==> src/rtl/clusterv_sram_march_bist.sv <==
// March C- built-in self test engine for the byte-enable SRAM port.
// Runs M0..M5 over the full address range and reports pass/fail, error count and first-failure capture.
//
// state     | meaning
// S_IDLE    | waiting for start, no SRAM access
// S_WR_ONLY | M0 write of the all-zeros word, one address per cycle
// S_RD      | read strobe to the current address
// S_WAIT    | read latency padding (READ_LATENCY-1 cycles)
// S_WR      | compare returned data and write the element's value (M1..M4)
// S_CHK     | compare returned data only (M5)
// S_DONE    | test finished, status held until the next start
module clusterv_sram_march_bist #(
   parameter int ADDR_WIDTH   = 10,
   parameter int DATA_WIDTH   = 32,
   parameter int READ_LATENCY = 1
) (
   input  logic                    clock,
   input  logic                    reset,
   input  logic                    start,
   input  logic                    abort,
   output logic                    busy,
   output logic                    done,
   output logic                    pass,
   output logic [15:0]             error_count,
   output logic [ADDR_WIDTH-1:0]   fail_addr,
   output logic [DATA_WIDTH-1:0]   fail_expected,
   output logic [DATA_WIDTH-1:0]   fail_actual,
   output logic [ADDR_WIDTH-1:0]   i_addr,
   output logic                    i_read_en,
   output logic                    i_write_en,
   output logic [DATA_WIDTH/8-1:0] i_byte_en,
   output logic [DATA_WIDTH-1:0]   i_write_data,
   input  logic [DATA_WIDTH-1:0]   i_read_data
);

   localparam int BE_W = DATA_WIDTH / 8;
   localparam logic [ADDR_WIDTH-1:0] ADDR_MAX  = '1;
   localparam logic [1:0]            WAIT_INIT = (READ_LATENCY > 1) ? 2'(READ_LATENCY - 2) : 2'd0;

   typedef enum logic [2:0] {
      S_IDLE, S_WR_ONLY, S_RD, S_WAIT, S_WR, S_CHK, S_DONE
   } state_t;

   state_t                  state_q, state_d;
   logic [2:0]              elem_q, elem_d;
   logic [ADDR_WIDTH-1:0]   addr_q, addr_d;
   logic [1:0]              wait_q, wait_d;
   logic                    busy_q, busy_d;
   logic                    done_q, done_d;
   logic                    pass_q, pass_d;
   logic [15:0]             err_q, err_d;
   logic [ADDR_WIDTH-1:0]   fail_addr_q, fail_addr_d;
   logic [DATA_WIDTH-1:0]   fail_exp_q, fail_exp_d;
   logic [DATA_WIDTH-1:0]   fail_act_q, fail_act_d;
   logic [ADDR_WIDTH-1:0]   i_addr_q, i_addr_d;
   logic                    i_read_en_q, i_read_en_d;
   logic                    i_write_en_q, i_write_en_d;
   logic [BE_W-1:0]         i_byte_en_q, i_byte_en_d;
   logic [DATA_WIDTH-1:0]   i_write_data_q, i_write_data_d;

   logic                    elem_up;
   logic                    last_addr;
   logic [DATA_WIDTH-1:0]   exp_data;

   always_comb begin
      state_d        = state_q;
      elem_d         = elem_q;
      addr_d         = addr_q;
      wait_d         = wait_q;
      busy_d         = busy_q;
      done_d         = done_q;
      pass_d         = pass_q;
      err_d          = err_q;
      fail_addr_d    = fail_addr_q;
      fail_exp_d     = fail_exp_q;
      fail_act_d     = fail_act_q;
      i_addr_d       = '0;
      i_read_en_d    = 1'b0;
      i_write_en_d   = 1'b0;
      i_byte_en_d    = '0;
      i_write_data_d = '0;

      // M1..M2 walk upward, M3..M5 walk downward
      elem_up   = (elem_q < 3'd3);
      last_addr = elem_up ? (addr_q == ADDR_MAX) : (addr_q == '0);
      exp_data  = ((elem_q == 3'd2) || (elem_q == 3'd4)) ? {DATA_WIDTH{1'b1}} : '0;

      case (state_q)
         S_IDLE, S_DONE: begin
            if (start && !abort) begin
               state_d     = S_WR_ONLY;
               elem_d      = 3'd0;
               addr_d      = '0;
               busy_d      = 1'b1;
               done_d      = 1'b0;
               pass_d      = 1'b0;
               err_d       = '0;
               fail_addr_d = '0;
               fail_exp_d  = '0;
               fail_act_d  = '0;
            end
         end
         S_WR_ONLY: begin
            if (addr_q == ADDR_MAX) begin
               elem_d  = 3'd1;
               addr_d  = '0;
               state_d = S_RD;
            end else begin
               addr_d = addr_q + 1'b1;
            end
         end
         S_RD: begin
            if (READ_LATENCY > 1) begin
               state_d = S_WAIT;
               wait_d  = WAIT_INIT;
            end else begin
               state_d = (elem_q == 3'd5) ? S_CHK : S_WR;
            end
         end
         S_WAIT: begin
            if (wait_q == 2'd0) state_d = (elem_q == 3'd5) ? S_CHK : S_WR;
            else                wait_d  = wait_q - 2'd1;
         end
         S_WR, S_CHK: begin
            if (i_read_data != exp_data) begin
               if (err_q != 16'hFFFF) err_d = err_q + 16'd1;
               if (err_q == 16'd0) begin
                  fail_addr_d = addr_q;
                  fail_exp_d  = exp_data;
                  fail_act_d  = i_read_data;
               end
            end
            if (last_addr) begin
               if (elem_q == 3'd5) begin
                  state_d = S_DONE;
                  busy_d  = 1'b0;
                  done_d  = 1'b1;
                  pass_d  = (err_d == 16'd0);
               end else begin
                  elem_d  = elem_q + 3'd1;
                  addr_d  = (elem_q >= 3'd2) ? ADDR_MAX : '0;
                  state_d = S_RD;
               end
            end else begin
               addr_d  = elem_up ? addr_q + 1'b1 : addr_q - 1'b1;
               state_d = S_RD;
            end
         end
         default: state_d = S_IDLE;
      endcase

      if (abort && busy_q) begin
         state_d = S_IDLE;
         busy_d  = 1'b0;
         done_d  = 1'b0;
         pass_d  = 1'b0;
      end

      // SRAM strobes are registered so they line up with the state they belong to
      i_write_en_d = (state_d == S_WR_ONLY) || (state_d == S_WR);
      i_read_en_d  = (state_d == S_RD);
      if (i_write_en_d || i_read_en_d) i_addr_d = addr_d;
      if (i_write_en_d) begin
         i_byte_en_d    = '1;
         i_write_data_d = elem_d[0] ? {DATA_WIDTH{1'b1}} : '0;
      end
   end

   always_ff @(posedge clock or negedge reset) begin
      if (!reset) begin
         state_q        <= S_IDLE;
         elem_q         <= 3'd0;
         addr_q         <= '0;
         wait_q         <= 2'd0;
         busy_q         <= 1'b0;
         done_q         <= 1'b0;
         pass_q         <= 1'b0;
         err_q          <= '0;
         fail_addr_q    <= '0;
         fail_exp_q     <= '0;
         fail_act_q     <= '0;
         i_addr_q       <= '0;
         i_read_en_q    <= 1'b0;
         i_write_en_q   <= 1'b0;
         i_byte_en_q    <= '0;
         i_write_data_q <= '0;
      end else begin
         state_q        <= state_d;
         elem_q         <= elem_d;
         addr_q         <= addr_d;
         wait_q         <= wait_d;
         busy_q         <= busy_d;
         done_q         <= done_d;
         pass_q         <= pass_d;
         err_q          <= err_d;
         fail_addr_q    <= fail_addr_d;
         fail_exp_q     <= fail_exp_d;
         fail_act_q     <= fail_act_d;
         i_addr_q       <= i_addr_d;
         i_read_en_q    <= i_read_en_d;
         i_write_en_q   <= i_write_en_d;
         i_byte_en_q    <= i_byte_en_d;
         i_write_data_q <= i_write_data_d;
      end
   end

   assign busy          = busy_q;
   assign done          = done_q;
   assign pass          = pass_q;
   assign error_count   = err_q;
   assign fail_addr     = fail_addr_q;
   assign fail_expected = fail_exp_q;
   assign fail_actual   = fail_act_q;
   assign i_addr        = i_addr_q;
   assign i_read_en     = i_read_en_q;
   assign i_write_en    = i_write_en_q;
   assign i_byte_en     = i_byte_en_q;
   assign i_write_data  = i_write_data_q;

endmodule

==> config.mk <==
export PLATFORM = asap7
export DESIGN_NAME = clusterv_sram_march_bist
export DESIGN_NICKNAME = d
export VERILOG_FILES = /design/src/rtl/clusterv_sram_march_bist.sv
export SDC_FILE = /design/constraint.sdc
export NUM_CORES = 1
export LEC_CHECK = 0
export BUFFER_PORTS_ARGS = -buffer_cell BUFx2_ASAP7_75t_R
export CELL_PAD_IN_SITES_DETAIL_PLACEMENT = 0
export CELL_PAD_IN_SITES_GLOBAL_PLACEMENT = 1
export CORE_MARGIN = 1
export CORE_UTILIZATION = 39
export CORNER = WC
export CTS_CLUSTER_SIZE = 16
export DETAILED_ROUTE_END_ITERATION = 16
export GPL_TIMING_DRIVEN = 0
export PLACE_DENSITY = 0.85
export SYNTH_ARGS = -nofsm -noshare
export SYNTH_HDL_FRONTEND = slang
export SYNTH_SLANG_ARGS = --single-unit
==> constraint.sdc <==
# times in ps, capacitances in fF
create_clock -name clock -period 1690 [get_ports clock]
set_input_delay 338 -clock clock [delete_from_list [all_inputs] [get_ports clock]]
set_output_delay 338 -clock clock [all_outputs]
set_load 1 [all_outputs]
==> results of run 1 <==
[synth_stat cells, drive strengths merged (4+ instances only)]
master     number
NOR3            5
OR3            17
OAI22           5
AO21           79
BUF           109
OR2             4
OAI21          12
OA211           6
AND3           67
AO32            8
INV           104
AND4           22
OR4             9
AND5            6
OA21           15
AOI21           9
OR5             7
AND2           27
XNOR2          13
NAND2          26
NOR2           15
DFFASRHQN      93
[kinds of logic after synthesis]
kind of cell | after synthesis
XOR/XNOR | 14
AO/OA/AOI/OAI | 146
buffers and inverters | 213
AND/OR/NAND/NOR | 207
flip-flops | 93
other | 1
[flip-flops by register name (all words and copies together), names as in the netlist, 2 cells and up]
register     cells
addr_q          10
elem_q           3
error_count     16
fail_actual     32
fail_addr       10
i_addr          10
state_q          3
wait_q           2
[critical path, cell delays in order]
cell and delay, ps:
BUFx2 29, OR4x1 59, OR5x1 75, OR3x1 52, OA31x2 59, BUFx3 55, NAND3x1 34, OA211x2 45
AND5x1 57, AO21x2 33
[path summary, 6_finish.rpt]
check,from,end,slack (ps),depth (start not counted)
setup / recovery,i_read_data[2],pass$_DFFE_PN0P_,920,10
hold / removal,busy$_DFFE_PN0P_,busy$_DFFE_PN0P_,83,1
setup reg to reg,error_count[3]$_DFFE_PN0P_,error_count[7]$_DFFE_PN0P_,1091,8
hold reg to reg,busy$_DFFE_PN0P_,busy$_DFFE_PN0P_,83,1
max in group asynchronous,reset,i_addr[3]$_DFF_PN0_,1336,2
min in group asynchronous,reset,pass$_DFFE_PN0P_,247,1
[per-stage QoR]
stage	utilization (%)	hold WS (ps)	total power, mW	setup WS [ps]	area (um2)
CTS	50.2	83.0	0.157	908	108
finish	50.3	82.7	0.156	920	108
detailed placement	49.4	83.6	0.127	818	106
global route	50.3	87.1	0.162	899	108
global placement	49.1	82.3	0.126	819	105
floorplan	-	79.5	0.106	887	89.5
[power by group through the flow]
stage,registers [mW],clock network (mW),logic [mW]
6_report,0.0530,0.0300,0.0727
2_1_floorplan,0.0536,0,0.0524
3_5_place_dp,0.0543,0,0.0728
3_3_place_gp,0.0542,0,0.0720
5_1_grt,0.0535,0.0320,0.0767
4_1_cts,0.0530,0.0305,0.0731
[cell usage in the layout (no fill, tap or decap), drive strengths merged, types with 4 or more instances in the layout]
| master | instances |
|---|---|
| TIEHI | 93 |
| AOI21 | 9 |
| AND3 | 67 |
| OR3 | 17 |
| AO21 | 79 |
| OA211 | 6 |
| OAI21 | 12 |
| INV | 110 |
| NOR2 | 15 |
| OAI22 | 5 |
| NAND2 | 26 |
| BUF | 299 |
| NOR3 | 5 |
| OR4 | 9 |
| OR5 | 7 |
| DFFASRHQN | 93 |
| AND5 | 6 |
| XNOR2 | 13 |
| AND2 | 27 |
| OA21 | 15 |
| OR2 | 4 |
| AO32 | 8 |
| AND4 | 22 |
[area by class of cell]
cell class	count	area [um2]	area share [%]
tie cells	93	4.07	3.76
clock buffers	10	1.12	1.04
plain buffers	109	8.24	7.62
inverters	104	4.56	4.22
well taps	108	3.15	2.91
clock inverters	6	0.554	0.513
multi-input cells	367	37.4	34.6
flip-flops and latches	93	35.3	32.6
repair buffers	180	13.8	12.8
[routing by layer]
metal | vias to the layer above | track usage [%] | part of all wire (%)
M5 | 0 | 2.98 | 4.7
M1 | 2662 | - | -
M7 | - | 0 | 0
M2 | 3717 | 20.9 | 37
M6 | 0 | 0 | 0
M3 | 519 | 17.6 | 49
M4 | 130 | 2.13 | 9.9
==> results.md, run 1 <==
- # hold bufs at CTS: 0
- Seq/Total Area, Yosys: 41.3%
- Clock sinks: 93
- Synth async-reset ratio: 100%
- # IOs: 177
- Post-CTS setup buffers: 0
- Iteration-0 DRC Markers: 123
- Post-route ant nets: 0
- Mapped Area: 85.5 um2
- Worst-Skew Late Latency: 99 ps
- Leakage power: 1430 nW
- Mapped Cells: 674
- GRT overflow: 0
- Port bufs: 176
- Internal power: 0.0916 mW
- Hold Vio Cnt, Final: 0
- Core Box Area: 215 um2
- H-tree Lvls: 3
- Post-CTS sizing: 0
- Setup TNS: 0 ps
- Reg clk slew, reported paths: 45 ps
- Worst hold path class: flop to flop
- Synth Warn #: 1
- Fill cells: 1,264
- M3 wire len: 1.02 mm
- VDD IR max: 0.000409 V
- RSZ-0062 raised after global routing: no
- Seq pwr share: 34.0%
- Post-DP HPWL: 1.63 mm
- Largest area contributor in the netlist: DFFASRHQNx1
- Die W: 16.8 um
- Compound-Gate Fraction of Synth Area: 17.9%
- CP endpoint kind: flop
- Worst EP required: 1760 ps
- Slew HR: 12.8%
- Num CTS Buffers: 9
- Placed insts: 1,052
- Final period utilization: 45.6%
- Clock Skew: 7.82 ps
- Avg Inst Size Synth: 0.127 um2
- CTS max path bufs: 2
- Xor/xnor share of the synthesized area: 2.64%
- Worst Tran Pin Value: 279 ps
- Largest net degree at the start of global routing: 39
- Vias in the first global route: 6,375
- CP Launch Type: primary input
- Post-Layout Cell Count: 1,070
- Ys flop type: DFFASRHQNx1
- Synth top area share: 41.3%
- Die ar.: 282 um2
- Synth area leaders: DFFASRHQNx1 (41%), BUFx2 (8.6%), AO21x1 (8.0%), AND3x1 (6.9%), INVx1 (5.3%)
- Final setup violation count: 0
- First-pass DRT Iterations: 4
- Via-to-Cell Ratio: 6.57
- #FFs+latches synth: 93
- Share of layout cells above drive strength 1: 39.5%
- Clock power frac: 19.3%
- Wirelength per Cell: 1.95 um
- CP Class: primary input to flop
- Initial core utilization: 39.8%
- Clock root buffer: BUFx4
- Main combinational cell family by area after synthesis: simple AND/OR/NAND/NOR gates
- Area Overhead vs Synth: 26.5%
- Max-Cap Viols: 0
- Vias: 7,028
- Post-synthesis adder-cell area fraction: 0%
- Die Y: 16.8 um
- Comb power frac: 46.7%
- CTS tree: built
- M4 WL post-DR: 206 um
- Drt drc: 0
- Post-Route WL: 2.09 mm
- Simple-gate share of the synthesized area: 23.2%
- All-Layer GR Usage: 8.91%
- Ant diodes: 0
- Status: completed
- FP Rows: 54
- Power Density: 1440 nW/um2
- Post-layout min period: 770 ps
- Highest Clock Rate: 1.30 GHz
- Routability cong.: 0.566
- First-pass GRT wire length: 3.27 mm
- Final Max Tran Viols: 0
- NetSw: 0.0626 mW
- Post-synth cell types: 43
- WP data arrival: 840 ps
- Max FO, Critical Path: 10
- Total Nets Final: 993
- Switching share of total power: 40.2%
- WL M2: 766 um
(Power assumes the default switching activity.)
==> inputs of run 2 (changes only) <==
--- a/config.mk
+++ b/config.mk
@@ -9,12 +9,12 @@
 export CELL_PAD_IN_SITES_DETAIL_PLACEMENT = 0
 export CELL_PAD_IN_SITES_GLOBAL_PLACEMENT = 1
 export CORE_MARGIN = 1
-export CORE_UTILIZATION = 39
+export CORE_UTILIZATION = 38
 export CORNER = WC
 export CTS_CLUSTER_SIZE = 16
 export DETAILED_ROUTE_END_ITERATION = 16
 export GPL_TIMING_DRIVEN = 0
-export PLACE_DENSITY = 0.85
+export PLACE_DENSITY = 0.86
 export SYNTH_ARGS = -nofsm -noshare
 export SYNTH_HDL_FRONTEND = slang
 export SYNTH_SLANG_ARGS = --single-unit
==> constraint.sdc (replaced) <==
# times in ps, capacitances in fF
create_clock -name clock -period 635 [get_ports clock]
set_input_delay 127 -clock clock [delete_from_list [all_inputs] [get_ports clock]]
set_output_delay 127 -clock clock [all_outputs]
set_load 1 [all_outputs]
==> run 2 against run 1 <==
  * Global-route usage decreased by 0.30 points
  * Highest routed layer unchanged
  * Register-to-register slack worse by 1100 ps
  * First-iteration DRC count increased by 11%
  * Clock power rose to 2.6 times the previous value
  * Utilization down 1.6 points
  * Design area hardly changed
  * Non-clock buffer count unchanged
  * Worst setup slack lost 890 ps
  * Total power grew to 2.6 times the previous value
==> results.md, run 2 (synthesis results as in run 1) <==
- Status: completed
- CP Class: flop to flop
- Reg2reg path depth: 8
- Post-layout min period: 601 ps
- VDD IR max: 0.00129 V
- Worst Tran Pin Value: 277 ps
- Ant diodes: 0
- Max-Cap Viols: 0
- Max FFs per register: 32
- Fin worst setup slack: 33.7 ps
- Worst hold path class: primary input to asynchronous set/reset pin
- FP Rows: 55
- Critical Path Most Common Cell: OR3x1
- CTS max path bufs: 2
- WL M2: 787 um
- Commonest non-fill, non-tap cell in the layout: BUFx2
- H-tree Lvls: 3
- Post-route ant nets: 0
- Setup WS pre-CTS: -20.9 ps
- Drt drc: 0
- Worst-Skew Late Latency: 98 ps
- Max Used Layer: M5
- Final period utilization: 94.7%
- Clock Skew: 8.69 ps
- GRT overflow: 0
- Iteration-0 DRC Markers: 137
- RSZ-0062 raised after global routing: no
- Total Nets Final: 993
- Vias in the first global route: 6,300
- Port bufs: 176
- # hold bufs at CTS: 0
- # IOs: 177
- Total chip power: 0.409 mW
- First-pass DRT Iterations: 4
- Power Density: 3780 nW/um2
- Max FO, Critical Path: 5
- Share of layout cells above drive strength 1: 39.4%
- Die Y: 17.0 um
- Post-Route WL: 2.07 mm
- First-pass GRT wire length: 3.17 mm
- Highest-count cells in the layout ignoring fill and taps: BUFx2 (277), INVx1 (103), DFFASRHQNx1 (93), TIEHIx1 (93), AO21x1 (78)
- Largest net degree at the start of global routing: 34
- Num CTS Buffers: 9
- Setup TNS: 0 ps
- CP endpoint kind: flop
- Crit path buf inv count: 1
- CP max-delay cell: DFFASRHQNx1
- Clock sinks: 93
- Final setup violation count: 0
- Crit path launch: error_count[3]$_DFFE_PN0P_
- WP data arrival: 668 ps
- Post-CTS setup buffers: 0
- Slew HR: 13.3%
- Critical path depth: 8
- Highest Clock Rate: 1.66 GHz
- Final Max Tran Viols: 0
- Crit path max-delay family: simple AND/OR/NAND/NOR gates
- Area Overhead vs Synth: 26.5%
- Post-DP HPWL: 1.62 mm
- Reg clk slew, reported paths: 42 ps
- Vias: 6,967
- Routability cong.: 0.562
- Hold Vio Cnt, Final: 0
- Via-to-Cell Ratio: 6.51
- CTS tree: built
- Initial core utilization: 38.5%
- Post-CTS sizing: 0
- Die ar.: 289 um2
- Clock root buffer: BUFx4
- Critical path's largest stage delay: 124 ps
- All-Layer GR Usage: 8.61%
- Core Box Area: 222 um2
- Reg-to-reg startpoint: error_count[3]$_DFFE_PN0P_
- Worst EP required: 702 ps
- Leakage power: 1430 nW
- M3 wire len: 991 um
- CP Launch Type: flop
- M4 WL post-DR: 181 um
- Die W: 17.0 um
- Wirelength per Cell: 1.93 um
- Crit path cell chain: OR5x1, OR4x1, OR3x1, AND2x2, NAND2x1, OR3x1, AO32x1, BUFx2
[run 2: through the flow]
stage	hold slack [ps]	instances	utilization, %	instance area [um2]
after floorplan	79.5	766	-	89.5
after global placement	82.1	1052	47.5	106
after detailed placement	83.6	1054	47.8	106
after CTS	43.7	1069	48.5	108
after global routing	39.2	1071	48.7	108
final	43.5	1071	48.7	108
[run 2: final timing paths]
check	to	slack (ps)
hold / removal	error_count[10]$_DFFE_PN0P_	44
max in group asynchronous	addr_q[5]$_DFF_PN0_	440
setup reg to reg	error_count[7]$_DFFE_PN0P_	34
hold reg to reg	busy$_DFFE_PN0P_	83
setup / recovery	error_count[7]$_DFFE_PN0P_	34
min in group clock	done$_DFFE_PN0P_	73
[run 2: area by class of cell]
type | count | area [um2]
fill | 1236 | 114
multi-input combinational | 367 | 37.4
sequential | 93 | 35.3
timing repair buffer | 180 | 13.8
buffer | 109 | 8.24
inverter | 104 | 4.56
tie | 93 | 4.07
tap | 110 | 3.21
clock buffer | 12 | 1.37
clock inverter | 3 | 0.233
[run 2: report_power, final]
group / internal [mW] / switching (mW) / leakage (nW) / total, mW
Clock: 0.0321 / 0.0447 / 26.9 / 0.0769
Combinational: 0.0862 / 0.103 / 1230 / 0.191
Sequential: 0.128 / 0.0125 / 174 / 0.141
[run 2: per-layer routing]
layer  global-route usage, %  up-vias
M1                         -     2662
M2                      20.2     3734
M3                      16.9      438
M4                      2.01      133
M5                      3.25        0
M6                         0        0
M7                         0        -
==> inputs of run 3 (changes only) <==
==> config.mk (replaced) <==
export PLATFORM = asap7
export DESIGN_NAME = clusterv_sram_march_bist
export DESIGN_NICKNAME = d
export VERILOG_FILES = /design/src/rtl/clusterv_sram_march_bist.sv
export SDC_FILE = /design/constraint.sdc
export NUM_CORES = 1
export LEC_CHECK = 0
export BUFFER_PORTS_ARGS = -buffer_cell BUFx2_ASAP7_75t_R
export CORE_MARGIN = 1
export CORE_UTILIZATION = 39
export CORNER = WC
export CTS_CLUSTER_SIZE = 16
export DETAILED_ROUTE_END_ITERATION = 16
export GPL_TIMING_DRIVEN = 0
export PLACE_DENSITY = 0.72
export SYNTH_ARGS = -nofsm -noshare
export SYNTH_HDL_FRONTEND = slang
export SYNTH_SLANG_ARGS = --single-unit
==> run 3 against run 2 <==
  * Hold slack got worse by 13 ps
  * Critical endpoint unchanged
  * Clock-buffer cell count decreased by 1
  * Worst setup slack improved by 3.0 ps
  * Clock skew decreased by 0.56 ps
  * Utilization increased by 1.6 points
  * Die area decreased by 2.3%
  * Final cell count about the same
==> results.md, run 3 (synthesis results as in run 1) <==
- Comb power frac: 46.9%
- CP endpoint kind: flop
- Die W: 16.8 um
- RSZ-0062 raised after global routing: no
- Worst Tran Pin Value: 276 ps
- Die ar.: 282 um2
- First-pass DRT Iterations: 4
- Final period utilization: 94.2%
- Critical path's largest stage delay: 124 ps
- H-tree Lvls: 3
- Post-CTS sizing: 0
- Post-layout min period: 598 ps
- VDD IR max: 0.00149 V
- Fin worst setup slack: 36.7 ps
- Leakage power: 1430 nW
- Vias in the first global route: 6,231
- Post-CTS setup buffers: 0
- Crit path max-delay family: simple AND/OR/NAND/NOR gates
- Hold_ws: 30.9 ps
- WP data arrival: 669 ps
- CTS tree: built
- All-Layer GR Usage: 8.71%
- # IOs: 177
- Total Nets Final: 993
- Hold Vio Cnt, Final: 0
- Max-Cap Viols: 0
- Share of layout cells above drive strength 1: 39.5%
- Clock power frac: 18.8%
- First-pass GRT wire length: 3.19 mm
- Status: completed
- Max FFs per register: 32
- # hold bufs at CTS: 0
- Drt drc: 0
- Clock Skew: 8.12 ps
- Post-route ant nets: 0
- Clock root buffer: BUFx4
- Port bufs: 176
- Worst-Skew Late Latency: 99 ps
- Final setup violation count: 0
- Area Overhead vs Synth: 26.4%
- Via-to-Cell Ratio: 6.48
- Final Max Tran Viols: 0
- Vias: 6,933
- Switching share of total power: 40.3%
- GRT overflow: 0
- Internal power: 0.243 mW
- Routability cong.: 0.567
- Slew HR: 13.7%
- Commonest non-fill, non-tap cell in the layout: BUFx2
- Fill cells: 1,176
- Worst hold path class: primary input to asynchronous set/reset pin
- NetSw: 0.165 mW
- Largest net degree at the start of global routing: 40
- Placed insts: 1,052
- FP Rows: 54
- Worst EP required: 706 ps
- Num CTS Buffers: 9
- Seq pwr share: 34.4%
- Highest-count cells in the layout ignoring fill and taps: BUFx2 (277), INVx1 (103), DFFASRHQNx1 (93), TIEHIx1 (93), AO21x1 (78)
- Critical Path Most Common Cell: OR3x1
- Post-DP HPWL: 1.60 mm
- Crit path buf inv count: 1
- CTS max path bufs: 2
- Initial core utilization: 39.8%
- Post-Layout Cell Count: 1,070
- Max FO, Critical Path: 5
- Ant diodes: 0
- CP Class: flop to flop
- CP Launch Type: flop
- Crit path cell chain: OR5x1, OR4x1, OR3x1, AND2x2, NAND2x1, OR3x1, AO32x1, BUFx2
- CP max-delay cell: DFFASRHQNx1
- Power Density: 3790 nW/um2
- Setup WS pre-CTS: -19.2 ps
- Die Y: 16.8 um
- Clock sinks: 93
- Finished Core Util: 50.3%
- Highest Clock Rate: 1.67 GHz
- Wirelength per Cell: 1.91 um
- Iteration-0 DRC Markers: 183
- Reg clk slew, reported paths: 46 ps
- Post-Route WL: 2.05 mm
- Core Box Area: 215 um2
==> run 3: cell count changes in the layout (fill, tap and decap cells not counted), sizes merged <==
cell | before | now
BUF | 301 | 300
INV | 107 | 109
==> run 3: path summary, 6_finish.rpt <==
kind	cells after the start	slack (ps)	start	end
worst max-delay path	8	37	error_count[3]$_DFFE_PN0P_	error_count[7]$_DFFE_PN0P_
worst min-delay path	1	31	reset	pass$_DFFE_PN0P_
worst max register to register	8	37	error_count[3]$_DFFE_PN0P_	error_count[7]$_DFFE_PN0P_
worst min register to register	1	83	busy$_DFFE_PN0P_	busy$_DFFE_PN0P_
max in group asynchronous	2	494	reset	i_addr[1]$_DFF_PN0_
min in group clock	3	71	i_read_data[23]	fail_actual[23]$_DFFE_PN0P_
==> run 3: final cells by class <==
| type | instances | area [um2] | share of cell area, % |
|---|---|---|---|
| multi-input combinational | 367 | 37.4 | 34.6 |
| sequential | 93 | 35.3 | 32.6 |
| timing repair buffer | 180 | 13.8 | 12.8 |
| buffer | 109 | 8.24 | 7.63 |
| inverter | 104 | 4.56 | 4.23 |
| tie | 93 | 4.07 | 3.77 |
| tap | 108 | 3.15 | 2.92 |
| clock buffer | 11 | 1.17 | 1.08 |
| clock inverter | 5 | 0.423 | 0.391 |
==> run 3: power by group through the flow <==
stage               combinational [mW]  sequential, mW  clock, mW
finish                           0.192           0.141     0.0769
CTS                              0.193           0.141     0.0772
floorplan                        0.138           0.142          0
global placement                 0.189           0.144          0
detailed placement               0.192           0.144          0
global route                     0.203           0.142     0.0813
==> run 3: metal layers <==
layer | GRT usage [%] | up-vias | wire [um]
M3 | 17.1 | 464 | 985
M1 | - | 2662 | -
M5 | 3.21 | 0 | 115
M4 | 2.34 | 129 | 198
M7 | 0 | - | 0
M2 | 20.1 | 3678 | 746
M6 | 0 | 0 | 0
==> run 3: per-stage QoR <==
| stage | setup TNS, ps | total power [mW] | cell area, um2 |
|---|---|---|---|
| after floorplan | 0 | 0.280 | 89.5 |
| after global placement | -579 | 0.333 | 105 |
| final | 0 | 0.410 | 108 |
| after global routing | 0 | 0.427 | 108 |
| after CTS | 0 | 0.411 | 108 |
| after detailed placement | -472 | 0.336 | 106 |
